--- config.mk ---
export PLATFORM = asap7
export DESIGN_NAME = seg_scan_display
export DESIGN_NICKNAME = d
export VERILOG_FILES = /design/src/rtl/seg_scan_display.sv
export SDC_FILE = /design/constraint.sdc
export NUM_CORES = 1
export LEC_CHECK = 0
export BUFFER_PORTS_ARGS = -buffer_cell BUFx4_ASAP7_75t_R
export CORE_ASPECT_RATIO = 0.7
export CORE_MARGIN = 1.5
export CORE_UTILIZATION = 61
export CORNER = TC
export DETAILED_ROUTE_END_ITERATION = 10
export HOLD_SLACK_MARGIN = 12.0
export PLACE_DENSITY_LB_ADDON = 0.12
export SYNTH_ARGS = -nofsm -noshare
export SYNTH_HDL_FRONTEND = slang
export SYNTH_SLANG_ARGS = --single-unit
--- constraint.sdc ---
# times in ps, capacitances in fF
create_clock -name clk -period 520 [get_ports clk]
set_input_delay 104 -clock clk [delete_from_list [all_inputs] [get_ports clk]]
set_output_delay 104 -clock clk [all_outputs]
set_load 0.5 [all_outputs]
--- src/rtl/seg_scan_display.sv ---
// Multiplexed 7-segment driver: captures a binary value, converts it to BCD one double-dabble step
// per clock, and scans the digits. Optional macro: BLANK_LEADING_ZEROS_EN (blank leading zeros).
module seg_scan_display #(
  parameter int unsigned NUM_DIGITS = 4,
  parameter int unsigned DATA_W     = 16,
  parameter int unsigned SCAN_DIV   = 50000,
  parameter bit          ACTIVE_LOW = 1'b1
) (
  input  logic                  clk,
  input  logic                  reset,
  input  logic [DATA_W-1:0]     value,
  input  logic                  load,
  output logic                  busy,
  output logic                  overflow,
  output logic [6:0]            seg,
  output logic [NUM_DIGITS-1:0] an
);

  // One spare BCD digit above what is needed so the overflow slice is never empty.
  localparam int unsigned MinBcd    = (DATA_W + 2) / 3;
  localparam int unsigned BcdDigits = ((MinBcd > NUM_DIGITS) ? MinBcd : NUM_DIGITS) + 1;
  localparam int unsigned BcdW      = 4 * BcdDigits;
  localparam int unsigned DispW     = 4 * NUM_DIGITS;
  localparam int unsigned CntW      = $clog2(DATA_W + 1);
  localparam int unsigned PreW      = $clog2(SCAN_DIV);
  localparam int unsigned DigW      = (NUM_DIGITS > 1) ? $clog2(NUM_DIGITS) : 1;

  localparam logic [6:0]            SegDash = 7'b1000000;
  localparam logic [6:0]            SegIdle = ACTIVE_LOW ? 7'h7F : 7'h00;
  localparam logic [NUM_DIGITS-1:0] AnIdle  = ACTIVE_LOW ? {NUM_DIGITS{1'b1}} : '0;

  typedef enum logic [1:0] {StIdle, StConvert, StCommit} state_e;

  state_e                  state_q, state_d;
  logic [DATA_W-1:0]       bin_q, bin_d;
  logic [BcdW-1:0]         bcd_q, bcd_d, bcd_adj;
  logic [CntW-1:0]         cnt_q, cnt_d;
  logic                    busy_q, busy_d;
  logic                    ovf_q, ovf_d;
  logic [DispW-1:0]        disp_q, disp_d;
  logic [PreW-1:0]         pre_q, pre_d;
  logic [DigW-1:0]         dig_q, dig_d;
  logic [6:0]              seg_q, seg_d, seg_raw;
  logic [NUM_DIGITS-1:0]   an_q, an_d, an_raw;
  logic [3:0]              cur_digit;
  logic                    blank;
`ifdef BLANK_LEADING_ZEROS_EN
  logic                    upper_zero;
`endif

  function automatic logic [6:0] seg_decode(input logic [3:0] d);
    logic [6:0] s;
    unique case (d)
      4'd0:    s = 7'h3F;
      4'd1:    s = 7'h06;
      4'd2:    s = 7'h5B;
      4'd3:    s = 7'h4F;
      4'd4:    s = 7'h66;
      4'd5:    s = 7'h6D;
      4'd6:    s = 7'h7D;
      4'd7:    s = 7'h07;
      4'd8:    s = 7'h7F;
      4'd9:    s = 7'h6F;
      default: s = 7'h00;
    endcase
    return s;
  endfunction

  always_comb begin
    bcd_adj = bcd_q;
    for (int i = 0; i < int'(BcdDigits); i++) begin
      if (bcd_q[4*i +: 4] >= 4'd5) bcd_adj[4*i +: 4] = bcd_q[4*i +: 4] + 4'd3;
    end
  end

  always_comb begin
    state_d = state_q;
    bin_d   = bin_q;
    bcd_d   = bcd_q;
    cnt_d   = cnt_q;
    busy_d  = busy_q;
    ovf_d   = ovf_q;
    disp_d  = disp_q;
    unique case (state_q)
      StIdle: begin
        if (load) begin
          state_d = StConvert;
          bin_d   = value;
          bcd_d   = '0;
          cnt_d   = '0;
          busy_d  = 1'b1;
        end
      end
      StConvert: begin
        bcd_d = {bcd_adj[BcdW-2:0], bin_q[DATA_W-1]};
        // The BCD carry-out is always zero; rotating it into the spent binary LSB is harmless.
        bin_d = {bin_q[DATA_W-2:0], bcd_adj[BcdW-1]};
        cnt_d = cnt_q + 1'b1;
        if (cnt_q == CntW'(DATA_W - 1)) state_d = StCommit;
      end
      StCommit: begin
        disp_d  = bcd_q[DispW-1:0];
        ovf_d   = |bcd_q[BcdW-1:DispW];
        busy_d  = 1'b0;
        state_d = StIdle;
      end
      default: state_d = StIdle;
    endcase
  end

  always_comb begin
    if (pre_q == PreW'(SCAN_DIV - 1)) begin
      pre_d = '0;
      dig_d = (dig_q == DigW'(NUM_DIGITS - 1)) ? '0 : dig_q + 1'b1;
    end else begin
      pre_d = pre_q + 1'b1;
      dig_d = dig_q;
    end
  end

  // Outputs are built from next-state values so an, seg and the display update on one edge.
  always_comb begin
    cur_digit = 4'd0;
    an_raw    = '0;
    for (int i = 0; i < int'(NUM_DIGITS); i++) begin
      if (dig_d == DigW'(i)) begin
        cur_digit = disp_d[4*i +: 4];
        an_raw[i] = 1'b1;
      end
    end
    blank = 1'b0;
`ifdef BLANK_LEADING_ZEROS_EN
    upper_zero = 1'b1;
    for (int i = int'(NUM_DIGITS) - 1; i >= 1; i--) begin
      upper_zero = upper_zero & (disp_d[4*i +: 4] == 4'd0);
      if (dig_d == DigW'(i)) blank = upper_zero;
    end
`endif
    if (ovf_d) begin
      seg_raw = SegDash;
    end else if (blank) begin
      seg_raw = 7'h00;
    end else begin
      seg_raw = seg_decode(cur_digit);
    end
    seg_d = ACTIVE_LOW ? ~seg_raw : seg_raw;
    an_d  = ACTIVE_LOW ? ~an_raw : an_raw;
  end

  always_ff @(posedge clk or posedge reset) begin
    if (reset) begin
      state_q <= StIdle;
      bin_q   <= '0;
      bcd_q   <= '0;
      cnt_q   <= '0;
      busy_q  <= 1'b0;
      ovf_q   <= 1'b0;
      disp_q  <= '0;
      pre_q   <= '0;
      dig_q   <= '0;
      seg_q   <= SegIdle;
      an_q    <= AnIdle;
    end else begin
      state_q <= state_d;
      bin_q   <= bin_d;
      bcd_q   <= bcd_d;
      cnt_q   <= cnt_d;
      busy_q  <= busy_d;
      ovf_q   <= ovf_d;
      disp_q  <= disp_d;
      pre_q   <= pre_d;
      dig_q   <= dig_d;
      seg_q   <= seg_d;
      an_q    <= an_d;
    end
  end

  assign busy     = busy_q;
  assign overflow = ovf_q;
  assign seg      = seg_q;
  assign an       = an_q;

endmodule

==> impl_metrics.ini <==
[outcome]
status = finished clean

[worst_setup_path]
rrSetupSlack_ps = 100
critical_path.startpoint_type = flip-flop
critPathKind = flip-flop to flip-flop
critPathTopFamily = simple AND/OR/NAND/NOR gates
critical-path-max-stage-delay_ps = 81
end_kind = flip-flop
arrival_ps = 469
slowest_stage = DFFASRHQNx1
path_cells = OR4x1 -> OR4x1 -> OR4x1 -> NAND2x1 -> OA211x2 -> AND2x4 -> AO21x1 -> AO221x1
path_common_cell = OR4x1
cp.buffers_inverters = 0
cp.required_ps = 569
cp_max_fo = 7

[timing]
rsz0062_at_grt = false
slew_viol_final = 0
max_slew.worst_pin.slew_ps = 184
hold_ws_ps = 53.5
tns_ps = 0
fin_crit_ps = 420
relSlewSlack_pct = 42.5
final.period_utilization_pct = 80.9
finalSetupViolations = 0
finalHoldViolations = 0
fin_skew_ps = 5.30
fmax_ghz = 2.38
fin_ws_ps = 99.5

[min_path]
holdCritPathClass = flip-flop to flip-flop

[route]
wl_mm = 1.36
drt_iter0_markers = 178
viasPerCell = 7.53
drtAntennaViolNets = 0
vias = 5315
wire_per_inst_um = 1.92
drt-pass1-iter-count = 4
drc_errors = 0

[global_routing]
grt_use_total_pct = 8.25
first_global_vias = 4661
grt_pass1_wl_mm = 2.23
grt_overflow = 0
grt_max_degree = 54

[clock_tree]
cts_max_level = 3
ctsHoldBuffers = 0
clk_latency_ps = 67
clkSinkCount = 98
cts.clk_slew.worst_paths_ps = 29
cts_tree = built
cts_resized = 0
cts_made_buffers = 9
cts_root_buffer = BUFx4
cts_buffer_depth = 2
postCtsSetupRepairBufs = 0

[synth]
syn-cell-area_um2 = 77.9
ys_types = 34
synth_top_area_share_pct = 47.7
synthTopCellsByArea = DFFASRHQNx1 (48%), NAND2x1 (5.2%), AOI21x1 (4.8%)
synth_warnings = 1
ys_ff_latch = 98
synth_seq_area_share_pct = 47.7
ys.flop_type = DFFASRHQNx1
ys_async_sr_fraction_pct = 100
yosysTopAreaCell = DFFASRHQNx1
avgSynthCellArea_um2 = 0.149
syn_inst = 523

[pwr]
power_frac_comb_pct = 44.3
switching_share_pct = 38.9
leakage_nw = 57.9
p_per_area_nw_per_um2 = 10600
p_switching_mw = 0.359
p_seq_share_pct = 41.7
clkPwrFrac_pct = 14.1
ir_worst_vdd_v = 0.00292
p_int_mw = 0.563

[placement]
hpwlAfterDp_um = 962
place_ws_ps = 109
place_congestion = 0.548
dp_cells = 690
portBuffers = 31

[final_layout]
num_antenna_cells = 0
drive_above_1_share_pct = 21.2
layout.cells.non_filler = 706
nNetsFinal = 652
area_growth_syn_to_layout_pct = 11.7
utilization_pct = 70.5
n_fill_cell = 629
final_cell_mix = DFFASRHQNx1 (98), TIEHIx1 (98), INVx1 (46), NAND2x1 (46)

[die]
ios = 32
num_rows = 34
die_w_um = 16.5
initial_utilization_pct = 63.1
die_area_um2 = 206
core_um2 = 123
fp.dieH_um = 12.5

[job]
drv_cap = 0
## metrics by stage
step,instance area (um2),power [mW]
6_report,87.0,0.923
5_1_grt,87.0,0.956
4_1_cts,87.0,0.923
3_5_place_dp,85.2,0.797
3_3_place_gp,85.2,0.785
2_1_floorplan,82.1,0.754
## layout make-up
| type | instances | area [um2] | area share, % |
|---|---|---|---|
| clock buffer | 11 | 1.33 | 1.53 |
| multi-input combinational | 340 | 35.9 | 41.2 |
| tie | 98 | 4.29 | 4.93 |
| timing repair buffer | 38 | 3.83 | 4.41 |
| sequential | 98 | 37.1 | 42.7 |
| clock inverter | 5 | 0.423 | 0.486 |
| inverter | 48 | 2.14 | 2.46 |
| tap | 68 | 1.98 | 2.28 |
## cells by family after synthesis
| logic type | synth area share (%) |
|---|---|
| other | 0.0562 |
| AOI/OAI and AO/OA | 24.0 |
| buffers and inverters | 6.20 |
| DFF | 47.7 |
| xor gates and xnor gates | 3.52 |
| and+or+nand+nor | 18.5 |
## synthesized netlist by cell type, types with 3 or more instances
cell type / n
DFFASRHQNx1: 98
AOI21x1: 32
OAI22x1: 14
OR2x2: 4
OR3x1: 26
AND3x1: 28
OA211x2: 26
AO221x1: 3
AND2x2: 9
AO32x1: 8
AO21x1: 40
AOI211x1: 5
NAND2x1: 46
XOR2x2: 6
BUFx2: 34
OR4x1: 11
XNOR2x2: 10
OAI21x1: 16
OA21x2: 19
INVx1: 47
NOR2x1: 23
## final timing paths
kind | start | end | cells past startpoint
worst max-delay path | pre_q[0]$_DFF_PP0_ | seg[3]$_DFF_PP1_ | 8
worst min-delay path | bin_q[15]$_DFFE_PP0P_ | bcd_q[0]$_DFFE_PP0P_ | 1
worst max register to register | pre_q[0]$_DFF_PP0_ | seg[3]$_DFF_PP1_ | 8
worst min register to register | bin_q[15]$_DFFE_PP0P_ | bcd_q[0]$_DFFE_PP0P_ | 1
max in group asynchronous | reset | pre_q[2]$_DFF_PP0_ | 3
min in group asynchronous | reset | cnt_q[1]$_DFFE_PP0P_ | 2
## routing by layer
| layer | wire length [um] | part of all wire, % | track usage, % |
|---|---|---|---|
| M7 | 0 | 0 | 0 |
| M4 | 156 | 12 | 2.33 |
| M6 | 0 | 0 | 0 |
| M5 | 37 | 2.7 | 1.99 |
| M2 | 504 | 37 | 20.5 |
| M3 | 657 | 48 | 15.7 |
## registers in the layout, indices dropped and copies added, names as in the netlist
signal    count
an            4
disp_q       16
pre_q        16
bcd_q        28
seg           7
state_q       2
busy          1
bin_q        16
cnt_q         5
overflow      1
dig_q         2
## power by group through the flow
| stage | clock network [mW] | registers [mW] | logic [mW] |
|---|---|---|---|
| finish | 0.130 | 0.384 | 0.409 |
| global route | 0.136 | 0.390 | 0.430 |
| CTS | 0.131 | 0.383 | 0.408 |
| detailed placement | 0 | 0.390 | 0.407 |
| global placement | 0 | 0.387 | 0.399 |
| floorplan | 0 | 0.356 | 0.398 |
(Power assumes the default switching activity.)
